## config.mk

```make
export PLATFORM = ihp-sg13g2
export DESIGN_NAME = lcd_write_sequencer
export DESIGN_NICKNAME = d
export VERILOG_FILES = /design/src/rtl/lcd_write_sequencer.sv
export SDC_FILE = /design/constraint.sdc
export NUM_CORES = 1
export LEC_CHECK = 0
export BUFFER_PORTS_ARGS = -buffer_cell sg13g2_buf_2
export CORE_MARGIN = 20
export CORE_UTILIZATION = 40
export DETAILED_ROUTE_END_ITERATION = 12
export MAX_ROUTING_LAYER = Metal4
export SYNTH_ARGS = -nofsm -noshare
export SYNTH_HDL_FRONTEND = slang
export SYNTH_SLANG_ARGS = --single-unit
```

## constraint.sdc

```tcl
create_clock -name clk -period 1.9 [get_ports clk]
set_clock_uncertainty 0.1 [all_clocks]
set_input_delay 0.19 -clock clk [delete_from_list [all_inputs] [get_ports clk]]
set_output_delay 0.19 -clock clk [all_outputs]
set_load 0.1 [all_outputs]
```

## src/rtl/lcd_write_sequencer.sv

```systemverilog
// Drives one HD44780 byte write over the 4-bit bus: upper nibble, lower nibble,
// then the command-execution wait. Requester handshakes via wr_valid/wr_ready.
module lcd_write_sequencer #(
  parameter int SETUP_CYC  = 2,
  parameter int ENABLE_CYC = 12,
  parameter int HOLD_CYC   = 1,
  parameter int GAP_CYC    = 50,
  parameter int CMD_WAIT   = 2000,
  parameter int LONG_WAIT  = 82000,
  parameter int CNT_W      = 17
) (
  input  logic       clk,
  input  logic       reset,
  input  logic       wr_valid,
  input  logic [7:0] wr_data,
  input  logic       wr_rs,
  input  logic       wr_nib_only,
  output logic       wr_ready,
  output logic       done,
  output logic       lcd_e,
  output logic       lcd_rs,
  output logic       lcd_rw,
  output logic [3:0] lcd_d
);

  typedef enum logic [3:0] {
    S_IDLE,
    S_UP_SETUP,
    S_UP_EN,
    S_UP_HOLD,
    S_GAP,
    S_LO_SETUP,
    S_LO_EN,
    S_LO_HOLD,
    S_WAIT
  } state_t;

  localparam logic [CNT_W-1:0] SETUP_LAST  = CNT_W'(SETUP_CYC - 1);
  localparam logic [CNT_W-1:0] ENABLE_LAST = CNT_W'(ENABLE_CYC - 1);
  localparam logic [CNT_W-1:0] HOLD_LAST   = CNT_W'(HOLD_CYC - 1);
  localparam logic [CNT_W-1:0] GAP_LAST    = CNT_W'(GAP_CYC - 1);
  localparam logic [CNT_W-1:0] CMD_LAST    = CNT_W'(CMD_WAIT - 1);
  localparam logic [CNT_W-1:0] LONG_LAST   = CNT_W'(LONG_WAIT - 1);

  state_t           state_reg, state_next;
  logic [CNT_W-1:0] cnt_reg, cnt_next;
  logic [7:0]       data_reg, data_next;
  logic             rs_reg, rs_next;
  logic             nib_reg, nib_next;
  logic             long_reg, long_next;
  logic             lcd_e_reg, lcd_e_next;
  logic             lcd_rs_reg, lcd_rs_next;
  logic [3:0]       lcd_d_reg, lcd_d_next;
  logic             done_reg, done_next;
  logic [CNT_W-1:0] wait_last;

  assign wr_ready = (state_reg == S_IDLE) & reset;
  assign done     = done_reg;
  assign lcd_e    = lcd_e_reg;
  assign lcd_rs   = lcd_rs_reg;
  assign lcd_d    = lcd_d_reg;
  assign lcd_rw   = 1'b0;

  // Clear/return-home need the long wait, but an init nibble never does.
  assign wait_last = (long_reg & ~nib_reg) ? LONG_LAST : CMD_LAST;

  always_comb begin
    state_next = state_reg;
    cnt_next   = cnt_reg + CNT_W'(1);
    data_next  = data_reg;
    rs_next    = rs_reg;
    nib_next   = nib_reg;
    long_next  = long_reg;

    case (state_reg)
      S_IDLE: begin
        cnt_next = '0;
        if (wr_valid && wr_ready) begin
          state_next = S_UP_SETUP;
          data_next  = wr_data;
          rs_next    = wr_rs;
          nib_next   = wr_nib_only;
          long_next  = ~wr_rs & (wr_data[7:2] == 6'd0) & (wr_data[1:0] != 2'd0);
        end
      end
      S_UP_SETUP: if (cnt_reg == SETUP_LAST)  state_next = S_UP_EN;
      S_UP_EN:    if (cnt_reg == ENABLE_LAST) state_next = S_UP_HOLD;
      S_UP_HOLD:  if (cnt_reg == HOLD_LAST)   state_next = nib_reg ? S_WAIT : S_GAP;
      S_GAP:      if (cnt_reg == GAP_LAST)    state_next = S_LO_SETUP;
      S_LO_SETUP: if (cnt_reg == SETUP_LAST)  state_next = S_LO_EN;
      S_LO_EN:    if (cnt_reg == ENABLE_LAST) state_next = S_LO_HOLD;
      S_LO_HOLD:  if (cnt_reg == HOLD_LAST)   state_next = S_WAIT;
      S_WAIT:     if (cnt_reg == wait_last)   state_next = S_IDLE;
      default:    state_next = S_IDLE;
    endcase

    if (state_next != state_reg) cnt_next = '0;

    // Pin values are decoded from the state being entered so they are registered.
    lcd_e_next  = 1'b0;
    lcd_rs_next = 1'b0;
    lcd_d_next  = 4'd0;
    case (state_next)
      S_UP_SETUP, S_UP_HOLD: begin
        lcd_d_next  = data_next[7:4];
        lcd_rs_next = rs_next;
      end
      S_UP_EN: begin
        lcd_d_next  = data_next[7:4];
        lcd_rs_next = rs_next;
        lcd_e_next  = 1'b1;
      end
      S_GAP: lcd_rs_next = rs_next;
      S_LO_SETUP, S_LO_HOLD: begin
        lcd_d_next  = data_next[3:0];
        lcd_rs_next = rs_next;
      end
      S_LO_EN: begin
        lcd_d_next  = data_next[3:0];
        lcd_rs_next = rs_next;
        lcd_e_next  = 1'b1;
      end
      default: ;
    endcase

    done_next = (state_reg == S_WAIT) && (state_next == S_IDLE);
  end

  always_ff @(posedge clk) begin
    if (!reset) begin
      state_reg  <= S_IDLE;
      cnt_reg    <= '0;
      data_reg   <= 8'd0;
      rs_reg     <= 1'b0;
      nib_reg    <= 1'b0;
      long_reg   <= 1'b0;
      lcd_e_reg  <= 1'b0;
      lcd_rs_reg <= 1'b0;
      lcd_d_reg  <= 4'd0;
      done_reg   <= 1'b0;
    end else begin
      state_reg  <= state_next;
      cnt_reg    <= cnt_next;
      data_reg   <= data_next;
      rs_reg     <= rs_next;
      nib_reg    <= nib_next;
      long_reg   <= long_next;
      lcd_e_reg  <= lcd_e_next;
      lcd_rs_reg <= lcd_rs_next;
      lcd_d_reg  <= lcd_d_next;
      done_reg   <= done_next;
    end
  end

endmodule
```

* Word level (Yosys, flattened, before mapping)
Cells that the tools add are included.
** Storage, ports and cells
- Bits in registers :: 39
- Input port bits :: 13
- Output and inout bits :: 9
- Logic and storage cells :: 70
** Cells by class
- Add/sub/neg operators :: 1
- Equal/unequal tests :: 20
- Muxes and demuxes :: 18
- Bitwise logic cells :: 7
- Reduce and logical (&&, ||, !) cells :: 14
** Operator list (count)
- 4-bit two-way mux :: 10
- 4-bit one-hot mux with 9 select lines :: 1
- 4-bit by 3-bit equality test with 1-bit output (second input constant) :: 8
- 17-bit by 1-bit adder with 17-bit output (second input constant) :: 1
- 17-bit by 1-bit equality test with 1-bit output (second input constant) :: 1
- 17-bit equality test :: 1
- 17-bit by 4-bit equality test with 1-bit output (second input constant) :: 1
- 17-bit by 6-bit equality test with 1-bit output (second input constant) :: 1
- 17-bit logical NOT :: 1
- 17-bit two-way mux :: 1
- 4-bit by 2-bit equality test with 1-bit output (second input constant) :: 4
- 8-bit two-way mux :: 2
- 3-bit OR reduction :: 3
- 4-bit by 1-bit equality test with 1-bit output (second input constant) :: 2
- 4-bit logical NOT :: 2
- 4-bit one-hot mux with 2 select lines :: 1
- 7-bit OR reduction :: 1
- 6-bit logical NOT :: 1
- 1-bit bitwise AND :: 4
- 4-bit equality test (second input constant) :: 1
- 4-bit != test :: 1
- 2-bit AND reduction :: 2
- 1-bit two-way mux :: 3
- 1-bit NOT :: 3
- other kinds (3) :: 4

* Logic depth before layout (Yosys ltp)
Gate-level depths: netlist (run 1).
- Depth after elaboration :: 9
- Mapped depth :: 9
- Gate-level depth less buffers :: 6

* Worst setup path after synthesis (run 1)
Ideal clock, no wire load.
- Kind :: flip-flop to flip-flop
- Start point :: reg cnt_reg[0]
- End point :: reg lcd_d_reg[0], in the netlist lcd_d[0]
- Setup time :: 0.124 ns
- Arrival :: 1.191 ns
- Required time :: 1.676 ns
- Slack :: 0.485 ns
- Cell stages (with the launch flop) :: 9
- Path buffers :: 2
- Clock period less this slack :: 1.415 ns
- Cells stage by stage :: dfrbpq_1 buf_16 and4_1 buf_4 nand4_1 a21o_1 a221oi_1 a22oi_1 nor2_1
** On the way
- Word-level cells in the longest chain between the ends :: 6
- Elaborated cells between the ends (all ways) :: 23
- Those cells by class :: eq/ne: 10; mux: 10; reduce/logical: 3
** Ends and longest elaborated chain
- from (decl) :: RTL line 46 : logic [CNT_W-1:0] cnt_reg, cnt_next;
- from (signal assigned) :: RTL line 143 : cnt_reg <= cnt_next;
- 17-bit equality test, or another cell as far along :: RTL line 93 : S_WAIT: if (cnt_reg == wait_last) state_next = S_IDLE;
- 4-bit two-way mux, or another cell as far along :: RTL line 93
- 4-bit one-hot mux with 9 select lines * :: RTL line 75 : case (state_reg)
- 4-bit by 2-bit equality test with 1-bit output, or another cell as far along :: RTL line 103 : case (state_next)
- 3-bit OR reduction (no source line)
- 4-bit one-hot mux with 2 select lines * :: RTL line 103
- to (signal assigned) :: RTL line 150 : lcd_d_reg <= lcd_d_next;
- to (decl) :: RTL line 53 : logic [3:0] lcd_d_reg, lcd_d_next;
Mark *: on every way between the ends. The rest lies on a longest branch, timed or not.
A chain may end at the register's enable or synchronous reset.

* Worst setup path in the final report (run 1)
- Start point :: reg cnt_reg[1]
- End point :: reg lcd_d_reg[1], in the netlist lcd_d[1]
The elaborated chain is that of the path after synthesis.

==> metrics.txt, run 1 <==
cell chosen for the clock root sg13g2_buf_4; site row count 24; sequential share of the synthesized area between 50 and 60%; cell area power density 375.7 nW/um2; launching point of the worst reg2reg path cnt_reg[1]; depth of the worst register-to-register path 6; Post-Synthesis Mean Instance Area 17.78 um2; number of top-level pins 22; global-route wire length before repair 9295 um; unrepaired setup endpoints after global routing no; number of port buffers 20; worst-case clock buffer depth 2; CP Capture Type flop; via count of the first global-routing pass 1650; total clock buffers created by CTS 9; tap cells 0; pins over their fanout limit 0; gpl congestion 0.5636; max-slew violation total from the final report 0; overall die area roughly 19000 um2; iteration count of the initial detailed-routing pass 4; Yosys warning total 1; area fraction of the dominant cell type after synthesis 51.42%; clock-pin slew on the worst setup and hold paths 0.04 ns; setup slack at placement 0.2953 ns; Hold Crit Endpoint nib_reg; growth of design area from synthesis to finish 14.36%; number of antenna violations at the first check in global routing 0; number of setup buffers added after CTS 0; largest net degree at the start of global routing 9; net count of the finished layout between 200 and 300; share of the cycle needed by the critical path after routing 86.64%; library cell occupying the most area in the post-synthesis netlist sg13g2_dfrbpq_1; layout cell share with drive strength beyond 1 between 10% and 20%; dpl cells 266; flop and latch count out of synthesis 39; vias per std cell ~5.4; via count roughly 1500; Max Freq 607.5 MHz; post-detail-place hpwl 4355 um; Final setup viols 0; aggregate negative setup slack 0 ns; largest vdd supply drop 2.998 mV; Layout Cells excl Fill 276; post-route minimum period 1.646 ns; critical path start-end classification flop to flop; post-cts sizing count 0; count of endpoints failing hold in the final timing report 0; Remaining DRCs 0; Least-Margin Pin Slew 0.3851 ns; global routing usage summed across all routing layers 6.417%; # Max-Cap Violations 0; hold-fix buffers at CTS 0; initial cell density of the core 42.67%; number of distinct standard cells referenced by the synthesized netlist 32; overflow left after global routing 0; average wire per cell in the routed design roughly 20 um; worst-skew pair later-pin latency 0.22 ns; highest net fanout along the worst path 7; setup slack of the most critical reg-to-reg path ~0.25 ns; antenna-violating nets left 0; Total Wirelength 5600 um; Power, Total 1.596 mW; Core ar. approximately 8700 um2; Antenna Cells 0; TritonCTS clock tree done; Hold Worst Slack 0.02836 ns; R2R Path End lcd_d[1]; path category of the worst min-delay check input port to flop; relative slew slack 84.64%; CP Launch Type flop; Synth Instances ~210; number of flip-flops under the largest register name 17; final worst setup slack 0.2538 ns; arrival time reported for the critical path endpoint 1.64 ns; origin of the worst min-delay path wr_nib_only; Sink Count 39; horizontal die dimension 136.4 um; Syn Std Cell Area ~3700 um2; Detailed Route Iter0 Violations 69; Die Y 136.4 um; status completed; endpoint required time on the critical path about 1.9 ns; deepest level of the CTS H-tree 3; synth top area cells sg13g2_dfrbpq_1 51%, sg13g2_and2_1 5.4%, sg13g2_nor2_1 5.1%, sg13g2_mux2_1 4.9%, sg13g2_xor2_1 3.5%; hold depth 3; Leak Pwr 292.8 nW
==> metal layers <==
metal   GRT usage [%]  wire length, um  up-vias
Metal5              -                0        -
Metal4              0               39        0
Metal1              -                -      843
Metal2          11.80             3097      641
Metal3          7.203             2462       12
==> worst max path at each step <==
stage                          start       end  cells past startpoint
after global placement    cnt_reg[1]  lcd_d[3]                      6
final                     cnt_reg[1]  lcd_d[1]                      6
after detailed placement  cnt_reg[1]  lcd_d[2]                      6
after global routing      cnt_reg[1]  lcd_d[2]                      6
after CTS                 cnt_reg[1]  lcd_d[1]                      6
after floorplan           cnt_reg[0]  lcd_d[0]                      8
==> critical path: stages, from the launching register on <==
cell and delay, ns:
sg13g2_dfrbpq_1 0.26, sg13g2_and4_1 0.27, sg13g2_nand4_1 0.14, sg13g2_a21o_1 0.17, sg13g2_a221oi_1 0.36, sg13g2_a22oi_1 0.15
sg13g2_nor2_1 0.08
==> cells by family after synthesis <==
family | after synthesis | synth area share [%]
AO/OA/AOI/OAI | 24 | 6.587
XOR/XNOR | 17 | 6.641
buffers and inverters | 13 | 3.760
flip-flops | 39 | 51.42
multiplexers | 10 | 4.883
other | 2 | 0.3906
AND/OR/NAND/NOR | 104 | 26.32
==> cell usage in the layout (no fill, tap or decap), types with 7 or more instances in the layout <==
cell,instances
sg13g2_and2_1,22
sg13g2_o21ai_1,10
sg13g2_buf_2,20
sg13g2_xnor2_1,8
sg13g2_buf_1,8
sg13g2_nor2_1,26
sg13g2_nor2b_1,7
sg13g2_tiehi,39
sg13g2_buf_4,9
sg13g2_xor2_1,9
sg13g2_nand2_1,15
sg13g2_nand4_1,10
sg13g2_dfrbpq_1,39
sg13g2_mux2_1,10
==> Yosys cell counts <==
cell and count:
sg13g2_a21o_1 2, sg13g2_a21oi_1 5, sg13g2_a221oi_1 2, sg13g2_a22oi_1 5
sg13g2_and2_1 22, sg13g2_and3_1 3, sg13g2_and3_2 1, sg13g2_and4_1 2
sg13g2_buf_1 3, sg13g2_buf_16 1, sg13g2_buf_2 4, sg13g2_buf_4 1
sg13g2_dfrbpq_1 39, sg13g2_inv_1 4, sg13g2_mux2_1 10, sg13g2_nand2_1 15
sg13g2_nand2b_1 1, sg13g2_nand3_1 5, sg13g2_nand3b_1 1, sg13g2_nand4_1 10
sg13g2_nor2_1 26, sg13g2_nor2b_1 7, sg13g2_nor3_1 3, sg13g2_nor3_2 1
sg13g2_nor4_1 2, sg13g2_nor4_2 4, sg13g2_o21ai_1 10, sg13g2_or2_1 1
sg13g2_tiehi 1, sg13g2_tielo 1, sg13g2_xnor2_1 8, sg13g2_xor2_1 9
==> power breakdown <==
group          internal, mW  switching [mW]
sequential             1.13         0.00528
clock                 0.175           0.174
combinational        0.0385          0.0714
==> area by class of cell <==
| cell class | count | area, um2 |
|---|---|---|
| Fill cell | 516 | 4460 |
| Sequential cell | 39 | 1911 |
| Clock buffer | 9 | 130.6 |
| Clock inverter | 1 | 5.443 |
| Timing Repair Buffer | 28 | 239.5 |
| Tie cell | 40 | 290.3 |
| Inverter | 4 | 21.77 |
| Multi-Input combinational cell | 155 | 1651 |
==> through the flow <==
stage | util [%] | cell area (um2)
floorplan | - | 3992
global placement | 47.23 | 4113
detailed placement | 47.23 | 4113
CTS | 48.79 | 4249
global route | 48.79 | 4249
finish | 48.79 | 4249
Power figures use the tool's default switching activity.
==> run 2, diff against run 1 <==
--- a/config.mk
+++ b/config.mk
@@ -5,11 +5,13 @@
 export SDC_FILE = /design/constraint.sdc
 export NUM_CORES = 1
 export LEC_CHECK = 0
+export ABC_AREA = 1
 export BUFFER_PORTS_ARGS = -buffer_cell sg13g2_buf_2
 export CORE_MARGIN = 20
 export CORE_UTILIZATION = 40
 export DETAILED_ROUTE_END_ITERATION = 12
 export MAX_ROUTING_LAYER = Metal4
+export PLACE_DENSITY = 0.59
 export SYNTH_ARGS = -nofsm -noshare
 export SYNTH_HDL_FRONTEND = slang
 export SYNTH_SLANG_ARGS = --single-unit
==> run 2 against run 1 <==
Effect of this change:
- power grew 0.93%
- routed wire length increased by 3.3%
- synthesized cell count increased by 20%
- first-iteration DRC count grew 13%
- die area rose by 0.93%
- worst setup slack lost 0.048 ns
- global-route usage decreased by 0.060 points
- sequential power about the same
- via count increased by 10%
==> metrics.txt, run 2 <==
Syn Std Cell Area 3765 um2 (+1.3%); # Max-Cap Violations 0 (unchanged); synth top area cells sg13g2_dfrbpq_1 51%, sg13g2_nor2_1 7.5%, sg13g2_nand2_1 5.2%, sg13g2_xnor2_1 4.6%, sg13g2_nand3_1 4.6%; flop and latch count out of synthesis 39 (unchanged); final worst setup slack 0.2055 ns (-0.04832 ns); endpoint required time on the critical path 1.90 ns (about the same); setup slack at placement 0.1432 ns (-0.1521 ns); Final setup viols 0 (unchanged); hold-fix buffers at CTS 0 (unchanged); via count 1653 (+10%); most frequently used flop master after synthesis sg13g2_dfrbpq_1; deepest level of the CTS H-tree 3 (unchanged); Remaining DRCs 0 (unchanged); clock-pin slew on the worst setup and hold paths 0.04 ns (about the same); average wire per cell in the routed design 17.75 um (-13%); aggregate negative setup slack 0 ns (unchanged); Yosys warning total 1 (unchanged); leading cell types in the layout, fill and taps excluded 39 x sg13g2_nor2_1, 39 x sg13g2_dfrbpq_1, 39 x sg13g2_tiehi, 28 x sg13g2_inv_1, 26 x sg13g2_nand2_1; area fraction of the dominant cell type after synthesis 50.75% (-0.67 points); initial cell density of the core 43.01% (+0.35 points); growth of design area from synthesis to finish 17.16%; overall die area 18770 um2 (+0.93%); site row count 24 (unchanged); Sink Count 39 (unchanged); overflow left after global routing 0 (unchanged); iteration count of the initial detailed-routing pass 4 (unchanged); Least-Margin Pin Slew 0.2165 ns (-0.1686 ns); gpl congestion 0.5903 (+4.7%); total clock buffers created by CTS 9 (unchanged); Die Y 137.0 um (+0.46%); total of fill cells in the finished design 539 (+4.5%); net count of the finished layout 340 (+17%); worst-case clock buffer depth 2 (unchanged); arrival time reported for the critical path endpoint 1.70 ns (+0.06 ns); tap cells 0 (unchanged); number of distinct standard cells referenced by the synthesized netlist 27 (-16%); Leak Pwr 283.0 nW (-3.3%); cell area power density 365.3 nW/um2 (-2.8%); Core ar. 8753 um2 (+0.50%); unrepaired setup endpoints after global routing no; Total Wirelength 5786 um (+3.3%); sequential share of the synthesized area 50.75% (-0.67 points); cell chosen for the clock root sg13g2_buf_4; vias per std cell 5.071 (-6.5%); count of endpoints failing hold in the final timing report 0 (unchanged); global routing usage summed across all routing layers 6.357% (-0.060 points); number of flip-flops under the largest register name 17 (unchanged); CP Launch Type flop; relative slew slack 91.36% (+6.7 points); largest vdd supply drop 2.669 mV (-11%); Detailed Route Iter0 Violations 78 (+13%); antenna-violating nets left 0 (unchanged); CP Capture Type flop; library cell occupying the most area in the post-synthesis netlist sg13g2_dfrbpq_1; horizontal die dimension 137.0 um (+0.46%); Max Freq 590.1 MHz (-2.9%); status completed; Hold Worst Slack 0.06621 ns (+0.03785 ns); Post-Synthesis Mean Instance Area 15.06 um2 (-15%); Antenna Cells 0 (unchanged); share of the cycle needed by the critical path after routing 89.18% (+2.5 points); post-detail-place hpwl 4689 um (+7.7%); number of antenna violations at the first check in global routing 0 (unchanged); max-slew violation total from the final report 0 (unchanged); post-route minimum period 1.694 ns (+0.04832 ns); layout cell share with drive strength beyond 1 15.03% (+2.3 points); highest net fanout along the worst path 5 (-2); worst-skew pair later-pin latency 0.23 ns (about the same); largest net degree at the start of global routing 9 (unchanged); pins over their fanout limit 0 (unchanged); most used standard cells in the synthesized netlist 39 x sg13g2_dfrbpq_1, 39 x sg13g2_nor2_1, 27 x sg13g2_inv_1, 27 x sg13g2_nand2_1, 19 x sg13g2_nand3_1; Synth Instances 250 (+20%); number of top-level pins 22 (unchanged); TritonCTS clock tree done; critical path start-end classification flop to flop; via count of the first global-routing pass 1732 (+5.0%); global-route wire length before repair 9633 um (+3.6%); number of port buffers 20 (unchanged); path category of the worst min-delay check input port to flop
[run 2: routing by layer]
layer | vias to the layer above | track usage [%] | wire length (um)
Metal2 | 696 | 11.21 | 3107
Metal3 | 16 | 7.491 | 2613
Metal5 | - | - | 0
Metal1 | 941 | - | -
Metal4 | 0 | 0 | 65
[run 2: worst paths after layout]
check,from,to,slack (ns),cells after the start
max,cnt_reg[12],cnt_reg[16],0.21,12
min,wr_nib_only,nib_reg,0.07,3
max reg2reg,cnt_reg[12],cnt_reg[16],0.21,12
min reg2reg,nib_reg,nib_reg,0.21,2
[run 2: worst max-delay path: stages (launching register included)]
cell and delay, ns:
sg13g2_dfrbpq_1 0.21, sg13g2_nor2_1 0.09, sg13g2_nand2_1 0.14, sg13g2_nor3_2 0.18, sg13g2_buf_1 0.12, sg13g2_nand3_1 0.08, sg13g2_nand3_1 0.06, sg13g2_nand2_1 0.10
sg13g2_xnor2_1 0.12, sg13g2_nor2_1 0.09, sg13g2_nand2_2 0.10, sg13g2_buf_2 0.12, sg13g2_nor2_1 0.07
[run 2: power by group]
part / switching, mW / internal [mW]
logic: 0.0800 / 0.0383
registers: 0.00446 / 1.13
clock network: 0.180 / 0.175
total: 0.264 / 1.35
[run 2: cell type report]
type | instances | area [um2] | area share, %
Sequential cell | 39 | 1911 | 43.32
Multi-Input combinational cell | 176 | 1637 | 37.10
Tie cell | 40 | 290.3 | 6.582
Timing Repair Buffer | 34 | 290.3 | 6.582
Inverter | 27 | 147.0 | 3.332
Clock buffer | 9 | 130.6 | 2.962
Clock inverter | 1 | 5.443 | 0.1234
[run 2: cells by family (layout without fill, tap and decap cells)]
logic type / Yosys count / in the layout / synth area share [%]
simple gates: 135 / 135 / 31.23
flops: 39 / 39 / 50.75
buf+inv: 33 / 71 / 5.494
compound gates: 26 / 26 / 6.265
xor+xnor: 14 / 14 / 5.398
other cells: 2 / 40 / 0.3855
mux: 1 / 1 / 0.4819
[run 2: what timing repair did]
action | 4_1_cts | 5_1_grt
setup buffers | 0 | 5
hold endpoints to repair | 0 | 0
endpoints found under the setup margin | 0 | 19
gates resized for setup | 0 | 5
[run 2: stage by stage]
stage	cells	instance area, um2	util (%)	power [mW]
2_1_floorplan	288	4041	-	1.237
3_3_place_gp	311	4228	48.30	1.266
3_5_place_dp	311	4228	48.30	1.267
4_1_cts	321	4364	49.85	1.624
5_1_grt	326	4411	50.39	1.671
6_report	326	4411	50.39	1.611
==> run 3, diff against run 2 <==
--- a/config.mk
+++ b/config.mk
@@ -11,7 +11,7 @@
 export CORE_UTILIZATION = 40
 export DETAILED_ROUTE_END_ITERATION = 12
 export MAX_ROUTING_LAYER = Metal4
-export PLACE_DENSITY = 0.59
+export PLACE_DENSITY = 0.61
 export SYNTH_ARGS = -nofsm -noshare
 export SYNTH_HDL_FRONTEND = slang
 export SYNTH_SLANG_ARGS = --single-unit
==> constraint.sdc (replaced) <==
create_clock -name clk -period 1.4 [get_ports clk]
set_clock_uncertainty 0.1 [all_clocks]
set_input_delay 0.14 -clock clk [delete_from_list [all_inputs] [get_ports clk]]
set_output_delay 0.14 -clock clk [all_outputs]
set_load 0.1 [all_outputs]
==> run 3 against run 2 <==
Effect of this change:
- the flow now finishes with violations (setup timing)
- hold slack worse by 0.044 ns
- worst setup slack worse by 0.42 ns
- sequential share of layout area down 8.0 points
- power up 44%
- register-to-register slack worse by 0.42 ns
- count of clock-buffer cells in the layout up 6
- first-iteration DRC count up 45%
- die area unchanged
- clock power up 56%
- via count up 24%
==> metrics.txt, run 3 (synthesized netlist as in run 2, its figures left out) <==
status finished, violations left; violations in the final reports setup timing; average wire per cell in the routed design 16.61 um (-6.4%); Hold Crit Endpoint rs_reg; global-route wire length before repair 12060 um (+25%); Total Wirelength 7225 um (+25%); cell chosen for the clock root sg13g2_buf_4; post-detail-place hpwl 5226 um (+11%); overall die area 18770 um2 (unchanged); deepest level of the CTS H-tree 3 (unchanged); Antenna Cells 0 (unchanged); worst-skew pair later-pin latency 0.23 ns (about the same); depth of the worst register-to-register path 14 (+2); highest net fanout along the worst path 8 (+3); setup slack at placement -0.1825 ns (-0.3257 ns); Core ar. 8753 um2 (unchanged); vias per std cell 4.694 (-7.4%); Sink Count 39 (unchanged); slowest CP cell sg13g2_dfrbpq_1; crit-path max cell delay 0.19 ns (-0.02 ns); path category of the worst min-delay check input port to flop; origin of the worst min-delay path wr_rs; setup slack of the most critical reg-to-reg path -0.21 ns (-0.42 ns); Most common cell on crit path sg13g2_nand2_2; layout cell share with drive strength beyond 1 24.60% (+9.6 points); growth of design area from synthesis to finish 44.63%; clock-pin slew on the worst setup and hold paths 0.05 ns (about the same); number of top-level pins 22 (unchanged); number of antenna violations at the first check in global routing 0 (unchanged); number of port buffers 20 (unchanged); CP Capture Type flop; Leak Pwr 229.2 nW (-19%); Detailed Route Iter0 Violations 113 (+45%); number of flip-flops under the largest register name 17 (unchanged); CP Launch Type flop; antenna-violating nets left 0 (unchanged); R2R Path End cnt_reg[2]; overflow left after global routing 0 (unchanged); total clock buffers created by CTS 9 (unchanged); via count of the first global-routing pass 2171 (+25%); via count 2042 (+24%); design area 5445 um2 (+23%); count of endpoints failing hold in the final timing report 0 (unchanged); unrepaired setup endpoints after global routing yes; worst-case clock buffer depth 2 (unchanged); critical path start-end classification flop to flop; hold depth 3 (unchanged); leading cell types in the layout, fill and taps excluded 110 x sg13g2_buf_1, 39 x sg13g2_tiehi, 33 x sg13g2_dfrbpq_1, 27 x sg13g2_buf_2, 24 x sg13g2_inv_1; launching point of the worst reg2reg path cnt_reg[16]; relative slew slack 91.25% (-0.11 points); Least-Margin Pin Slew 0.2193 ns (+0.002768 ns); arrival time reported for the critical path endpoint 1.62 ns (-0.08 ns); most common cell after layout, fill and taps aside sg13g2_buf_1; share of the cycle needed by the critical path after routing 115.2% (+26 points); cell-by-cell trace of the critical path nor2_2 > nand3_1 > nor3_2 > buf_2 > nand2_2 > buf_1 > o21ai_1 > buf_2 > nand2_2 > nand3_1 > nor2_1 > nand2_2 > buf_8 > nor2_2; largest net degree at the start of global routing 9 (unchanged); net count of the finished layout 443 (+30%); gpl congestion 0.5944 (+0.69%); endpoint required time on the critical path 1.41 ns (-0.49 ns); cell area power density 425.0 nW/um2 (+16%); total of fill cells in the finished design 489 (-9.3%); Die Y 137.0 um (unchanged); largest vdd supply drop 3.903 mV (+46%); # Max-Cap Violations 0 (unchanged); Max Freq 620.1 MHz (+5.1%); Remaining DRCs 0 (unchanged); iteration count of the initial detailed-routing pass 4 (unchanged); global routing usage summed across all routing layers 7.821% (+1.5 points); pins over their fanout limit 0 (unchanged); final worst setup slack -0.2125 ns (-0.4180 ns); TritonCTS clock tree done; post-placement cell area 4806 um2 (+14%); site row count 24 (unchanged); tap cells 0 (unchanged); max-slew violation total from the final report 0 (unchanged); Final setup viols 24 (+24); post-route minimum period 1.613 ns (-0.08195 ns); initial cell density of the core 43.01% (unchanged); horizontal die dimension 137.0 um (unchanged)
[run 3: per-layer routing]
metal / wire length, um / global-route usage (%) / vias to the layer above / share of wire, %
Metal4: 222 / 0 / 0 / 3.1
Metal5: 0 / - / - / 0
Metal2: 4135 / 15.08 / 849 / 57
Metal3: 2868 / 8.247 / 37 / 40
Metal1: - / - / 1156 / -
[run 3: worst max path at each step]
stage / from / slack [ns] / end
2_1_floorplan: state_reg[1] / -0.45 / cnt_reg[8]
3_3_place_gp: cnt_reg[12] / -0.15 / lcd_d[1]
3_5_place_dp: cnt_reg[12] / -0.18 / lcd_d[1]
4_1_cts: cnt_reg[2] / -0.09 / cnt_reg[14]
5_1_grt: cnt_reg[14] / -0.33 / cnt_reg[2]
6_report: cnt_reg[16] / -0.21 / cnt_reg[2]
[run 3: stage by stage]
| stage | cells | hold WS (ns) | total power, mW | TNS [ns] | utilization, % |
|---|---|---|---|---|---|
| after floorplan | 288 | 0.1271 | 1.685 | -12.15 | - |
| after global placement | 383 | 0.1948 | 1.753 | -2.706 | 54.91 |
| after detailed placement | 383 | 0.2043 | 1.754 | -3.632 | 54.91 |
| after CTS | 438 | 0.003854 | 2.326 | -1.820 | 61.50 |
| after global routing | 435 | 0.004932 | 2.394 | -7.119 | 62.21 |
| final | 435 | 0.02261 | 2.314 | -4.369 | 62.21 |
[run 3: final cells by class]
class | instances | area [um2] | area share, %
flip-flops and latches | 39 | 1921 | 35.29
clock buffers | 15 | 174.2 | 3.199
multi-input cells | 176 | 1794 | 32.96
tie cells | 40 | 290.3 | 5.332
clock inverters | 1 | 5.443 | 0.09997
repair buffers | 137 | 1105 | 20.29
inverters | 27 | 154.2 | 2.832
[run 3: what timing repair did]
| action | 4_1_cts | 5_1_grt |
|---|---|---|
| setup buffers | 39 | 7 |
| setup endpoints to repair | 25 | 36 |
| hold buffers | 0 | 0 |
| pin swaps | 18 | 11 |
| hold endpoints to repair | 0 | 0 |
| resized for setup | 30 | 24 |
[run 3: critical path: cells and delay by family, from the launching register on]
family	cells	cell delay [ns]
AND/OR/NAND/NOR	9	0.62
flip-flops	1	0.19
buffers and inverters	4	0.44
AO/OA/AOI/OAI	1	0.13
[run 3: power by group]
group / total, mW / internal, mW / switching, mW
combinational: 0.214 / 0.0857 / 0.129
sequential: 1.54 / 1.54 / 0.00572
clock: 0.555 / 0.286 / 0.269
